### config.mk
export PLATFORM = ihp-sg13g2
export DESIGN_NAME = registrador_pipeline
export DESIGN_NICKNAME = d
export VERILOG_FILES = /design/src/rtl/registrador_pipeline.sv
export SDC_FILE = /design/constraint.sdc
export NUM_CORES = 1
export LEC_CHECK = 0
export BUFFER_PORTS_ARGS = -buffer_cell sg13g2_buf_2
export CORE_UTILIZATION = 55
export CTS_CLUSTER_SIZE = 6
export DETAILED_ROUTE_END_ITERATION = 6
export PLACE_DENSITY_LB_ADDON = 0.25
export REMOVE_ABC_BUFFERS = 1
export SETUP_SLACK_MARGIN = 0.5
export SLEW_MARGIN = 20
export SYNTH_ARGS = -nofsm -noshare
export SYNTH_HDL_FRONTEND = slang
export SYNTH_SLANG_ARGS = --single-unit
### constraint.sdc
create_clock -name clk -period 2.6 [get_ports clk]
set_input_delay 0.13 -clock clk [delete_from_list [all_inputs] [get_ports clk]]
set_output_delay 0.13 -clock clk [all_outputs]
set_load 0.01 [all_outputs]
### src/rtl/registrador_pipeline.sv
// registrador_pipeline: elastic chain of DEPTH valid/ready register stages with flush and occupancy count
module registrador_pipeline #(
    parameter int DATA_WIDTH = 32,
    parameter int DEPTH      = 4
) (
    input  logic                         clk,
    input  logic                         reset,
    input  logic                         flush_i,
    input  logic                         valid_i,
    output logic                         ready_o,
    input  logic [DATA_WIDTH-1:0]        data_i,
    output logic                         valid_o,
    input  logic                         ready_i,
    output logic [DATA_WIDTH-1:0]        data_o,
    output logic [$clog2(DEPTH+1)-1:0]   count_o
);
    localparam int CW = $clog2(DEPTH+1);

    logic [DEPTH-1:0]      v_q, v_d, up_v;
    logic [DEPTH:0]        rdy;
    logic [DATA_WIDTH-1:0] d_q [DEPTH];
    logic [DATA_WIDTH-1:0] d_d [DEPTH];
    logic [DATA_WIDTH-1:0] up_d [DEPTH];

    // readiness ripples back from the consumer; each stage loads from upstream when ready, flush only clears valids
    always_comb begin
        rdy[DEPTH] = ready_i;
        for (int k = DEPTH - 1; k >= 0; k--)
            rdy[k] = ~v_q[k] | rdy[k+1];
        up_v[0] = valid_i;
        up_d[0] = data_i;
        for (int k = 1; k < DEPTH; k++) begin
            up_v[k] = v_q[k-1];
            up_d[k] = d_q[k-1];
        end
        for (int k = 0; k < DEPTH; k++) begin
            v_d[k] = flush_i ? 1'b0 : rdy[k] ? up_v[k] : v_q[k];
            d_d[k] = (!flush_i && rdy[k] && up_v[k]) ? up_d[k] : d_q[k];
        end
    end

    // stage registers, cleared asynchronously so in-flight words are discarded at once
    always_ff @(posedge clk or negedge reset) begin
        if (!reset) begin
            v_q <= '0;
            for (int k = 0; k < DEPTH; k++)
                d_q[k] <= '0;
        end else begin
            v_q <= v_d;
            d_q <= d_d;
        end
    end

    // occupancy is the popcount of the stage valid bits
    always_comb begin
        count_o = '0;
        for (int k = 0; k < DEPTH; k++)
            count_o = count_o + CW'(v_q[k]);
    end

    assign ready_o = rdy[0] & ~flush_i;
    assign valid_o = v_q[DEPTH-1] & ~flush_i;
    assign data_o  = d_q[DEPTH-1];
endmodule

==> load_flow_metrics.sql <==
INSERT INTO impl_metrics (metric_group, metric, value, unit) VALUES
('status', 'status', 'complete, but fails checks', ''),
('status', 'failed_checks', 'max-fanout violations', ''),
('logic_synthesis', 'synth_sequential_area_ratio', '0.664', ''),
('global_routing', 'grt_overflow_total', '0', ''),
('critical_path', 'critical_path_end_type', 'register', ''),
('place', 'placed_area', '10000', 'um2'),
('critical_path', 'worstPathMaxFanout', '7', ''),
('global_routing', 'grt.total_usage', '0.0737', ''),
('die', 'core-area', '17000', 'um2'),
('clock_network', 'cts_inserted_buffers', '49', ''),
('detailed_routing', 'drt_pass1_iterations', '4', ''),
('sta', 'grt_setup_unrepaired', 'no', ''),
('die', 'design.die.area', '28200', 'um2'),
('clock_network', 'clk_root_buf', 'sg13g2_buf_4', ''),
('place', 'number_of_input_and_output_port_buffers_inserted', '73', ''),
('die', 'row_count', '34', ''),
('place', 'gp_congestion', '0.520', ''),
('clock_network', 'tritoncts', 'done', ''),
('clock_network', 'cts.sinks', '132', ''),
('sta', 'setup-tns-final', '0', 'ps'),
('logic_synthesis', 'synth.avg_cell_area', '28.8', 'um2'),
('clock_network', 'htree_levels', '5', ''),
('cells_and_area', 'nFillCells', '711', ''),
('detailed_routing', 'dr_total_vias', '2935', ''),
('detailed_routing', 'wire_per_inst', '29.5', 'um'),
('critical_path', 'criticalPathCategory', 'register to register', ''),
('logic_synthesis', 'synthDistinctLibCells', '22', ''),
('sta', 'finalCriticalPeriod', '1560', 'ps'),
('critical_path', 'crit_arrival', '1860', 'ps'),
('die', 'initial_standard_cell_utilization_of_the_core', '0.572', ''),
('global_routing', 'global_route_wire_length_before_repair', '23.4', 'mm'),
('clock_network', 'ctsResizeCount', '0', ''),
('detailed_routing', 'final_antenna_net_count', '0', ''),
('cells_and_area', 'final_layout_size_suffix_gt1_frac', '0.264', ''),
('detailed_routing', 'drt_wl_total', '14.5', 'mm'),
('power_and_ir_drop', 'power-per-cell-area', '506', 'nW/um2'),
('detailed_routing', 'drtIter0Drc', '107', ''),
('detailed_routing', 'drt-vias-per-instance', '5.97', ''),
('logic_synthesis', 'post_synthesis_instance_area', '9740', 'um2'),
('logic_synthesis', 'post_synth_main_area_contributors', 'sg13g2_dfrbpq_1, sg13g2_mux2_1, sg13g2_buf_8, sg13g2_buf_1, sg13g2_buf_16', ''),
('sta', 'max_clock_freq', '0.642', 'GHz'),
('die', 'tapcell.inserted', '0', ''),
('clock_network', 'clock_latency_late_sink', '430', 'ps'),
('logic_synthesis', 'synth.ff_latch_count', '132', ''),
('cells_and_area', 'ff_latch_area', '6470', 'um2'),
('logic_synthesis', 'synth_top_cell_by_area', 'sg13g2_dfrbpq_1', ''),
('cells_and_area', 'multiInputGateArea', '2590', 'um2'),
('cells_and_area', 'fin_area', '11500', 'um2'),
('global_routing', 'grt_start_max_net_pins', '17', ''),
('power_and_ir_drop', 'p_leak', '0.444', 'uW'),
('critical_path', 'crit_path_start_kind', 'register', ''),
('global_routing', 'number_of_antenna_violations_at_the_first_check_in_global_routing', '0', ''),
('run', 'max_cap_viol_count', '0', ''),
('min_path', 'worstHoldPathType', 'primary input to async pin', ''),
('logic_synthesis', 'ys.flop_type', 'sg13g2_dfrbpq_1', ''),
('sta', 'hold_violations', '0', ''),
('logic_synthesis', 'synthCells', '338', ''),
('sta', 'worst-slew-pin-transition', '408', 'ps'),
('die', 'chipHeight', '168', 'um'),
('clock_network', 'clk_buf_depth', '3', ''),
('logic_synthesis', 'yosysTopAreaCellShare', '0.664', ''),
('detailed_routing', 'drt_drc_violations_left', '0', ''),
('logic_synthesis', 'yosysWarnings', '1', ''),
('critical_path', 'cp.required', '2910', 'ps'),
('sta', 'skew', '11.5', 'ps'),
('clock_network', 'clk_pin_slew_worst_paths', '40', 'ps'),
('die', 'die_width', '168', 'um'),
('cells_and_area', 'insertedDiodeCount', '0', ''),
('place', 'numPlacedInstances', '401', ''),
('cells_and_area', 'commonest_non_fill_non_tap_cell_in_the_layout', 'sg13g2_dfrbpq_1', ''),
('sta', 'period_share', '0.599', ''),
('sta', 'final_max_slew_viol_count', '0', ''),
('cells_and_area', 'instances_no_fill', '492', ''),
('place', 'place.detailed.hpwl', '9.93', 'mm'),
('sta', 'fanout_violations', '1', ''),
('cells_and_area', 'synthToLayoutAreaGrowth', '18.4', '%'),
('cells_and_area', 'layout.cells.most_common_list', 'sg13g2_dfrbpq_1, sg13g2_mux2_1, sg13g2_buf_2', ''),
('die', 'io_pins', '74', ''),
('power_and_ir_drop', 'worst_ir_drop_vdd', '5380', 'uV'),
('cells_and_area', 'finish.net_count', '527', ''),
('sta', 'timing.max_slew.rel_slack', '0.837', ''),
('sta', 'final-setup-viol-count', '0', ''),
('global_routing', 'vias_in_the_first_global_route', '3440', '');
==> Yosys cell counts, types with 2 or more instances <==
cell and count:
sg13g2_a21oi_1 4, sg13g2_buf_1 32, sg13g2_buf_16 3, sg13g2_buf_4 3, sg13g2_buf_8 10, sg13g2_dfrbpq_1 132
sg13g2_inv_1 4, sg13g2_mux2_1 126, sg13g2_mux2_2 2, sg13g2_nand3b_1 2, sg13g2_nor2_1 4, sg13g2_nor2b_1 4
sg13g2_o21ai_1 2, sg13g2_xnor2_1 2
==> metrics by stage <==
stage	hold WS, ps	utilization	power, uW	worst slack (ps)
2_1_floorplan	183	-	4060	524
3_3_place_gp	304	0.589	4340	1140
3_5_place_dp	303	0.589	4360	1080
4_1_cts	82.6	0.677	5870	1060
5_1_grt	79.6	0.677	6080	971
6_report	75.1	0.677	5840	1040
==> routing by layer <==
metal   vias to the layer above  wire (um)  track usage
Metal1                     1569          -            -
Metal2                     1350       7570        0.177
Metal3                       16       6870        0.124
Metal4                        0         59            0
Metal5                        -          0            0
==> worst max-delay path: stages (launching register included) <==
cell and delay, ps:
sg13g2_dfrbpq_1 270, sg13g2_and4_1 260, sg13g2_a21oi_1 90, sg13g2_dlygate4sd3_1 390, sg13g2_nor2_1 60, sg13g2_dlygate4sd3_1 370
==> final timing paths <==
kind / end / start / slack, ps / cells past startpoint
min: d_q[98] / reset / 80 / 2
max in group asynchronous: d_q[76] / reset / 1940 / 4
max: v_q[0] / v_q[3] / 1040 / 5
min in group clk: d_q[106] / data_i[10] / 260 / 3
min reg2reg: d_q[60] / d_q[92] / 310 / 1
max reg2reg: v_q[0] / v_q[3] / 1040 / 5
==> flip-flops by register name, indices dropped and copies added, names as in the netlist <==
register	flops
d_q	96
data_o	32
v_q	4
==> cell type report <==
class / instances / area share
sequential: 132 / 0.561
multi-input combinational: 153 / 0.225
timing repair buffer: 150 / 0.136
clock buffer: 49 / 0.0743
clock inverter: 4 / 0.00189
inverter: 4 / 0.00189
==> logic make-up (layout without fill, tap and decap cells) <==
family / after synthesis / in the layout / share of synthesized area
flops: 132 / 132 / 0.664
mux: 128 / 128 / 0.239
buf+inv: 53 / 207 / 0.0697
simple gates: 14 / 14 / 0.0143
compound gates: 8 / 8 / 0.00857
xor+xnor: 3 / 3 / 0.00447
==> timing repair <==
item / in CTS / in global routing
endpoints found under the setup margin: 0 / 0
hold endpoints to repair: 36 / 0
hold buffers: 38 / 0
setup buffers: 0 / 0
==> power breakdown <==
group          switching, uW  internal, uW
registers                196          3530
logic                    211           427
clock network            560           917
Power figures use the tool's default switching activity.
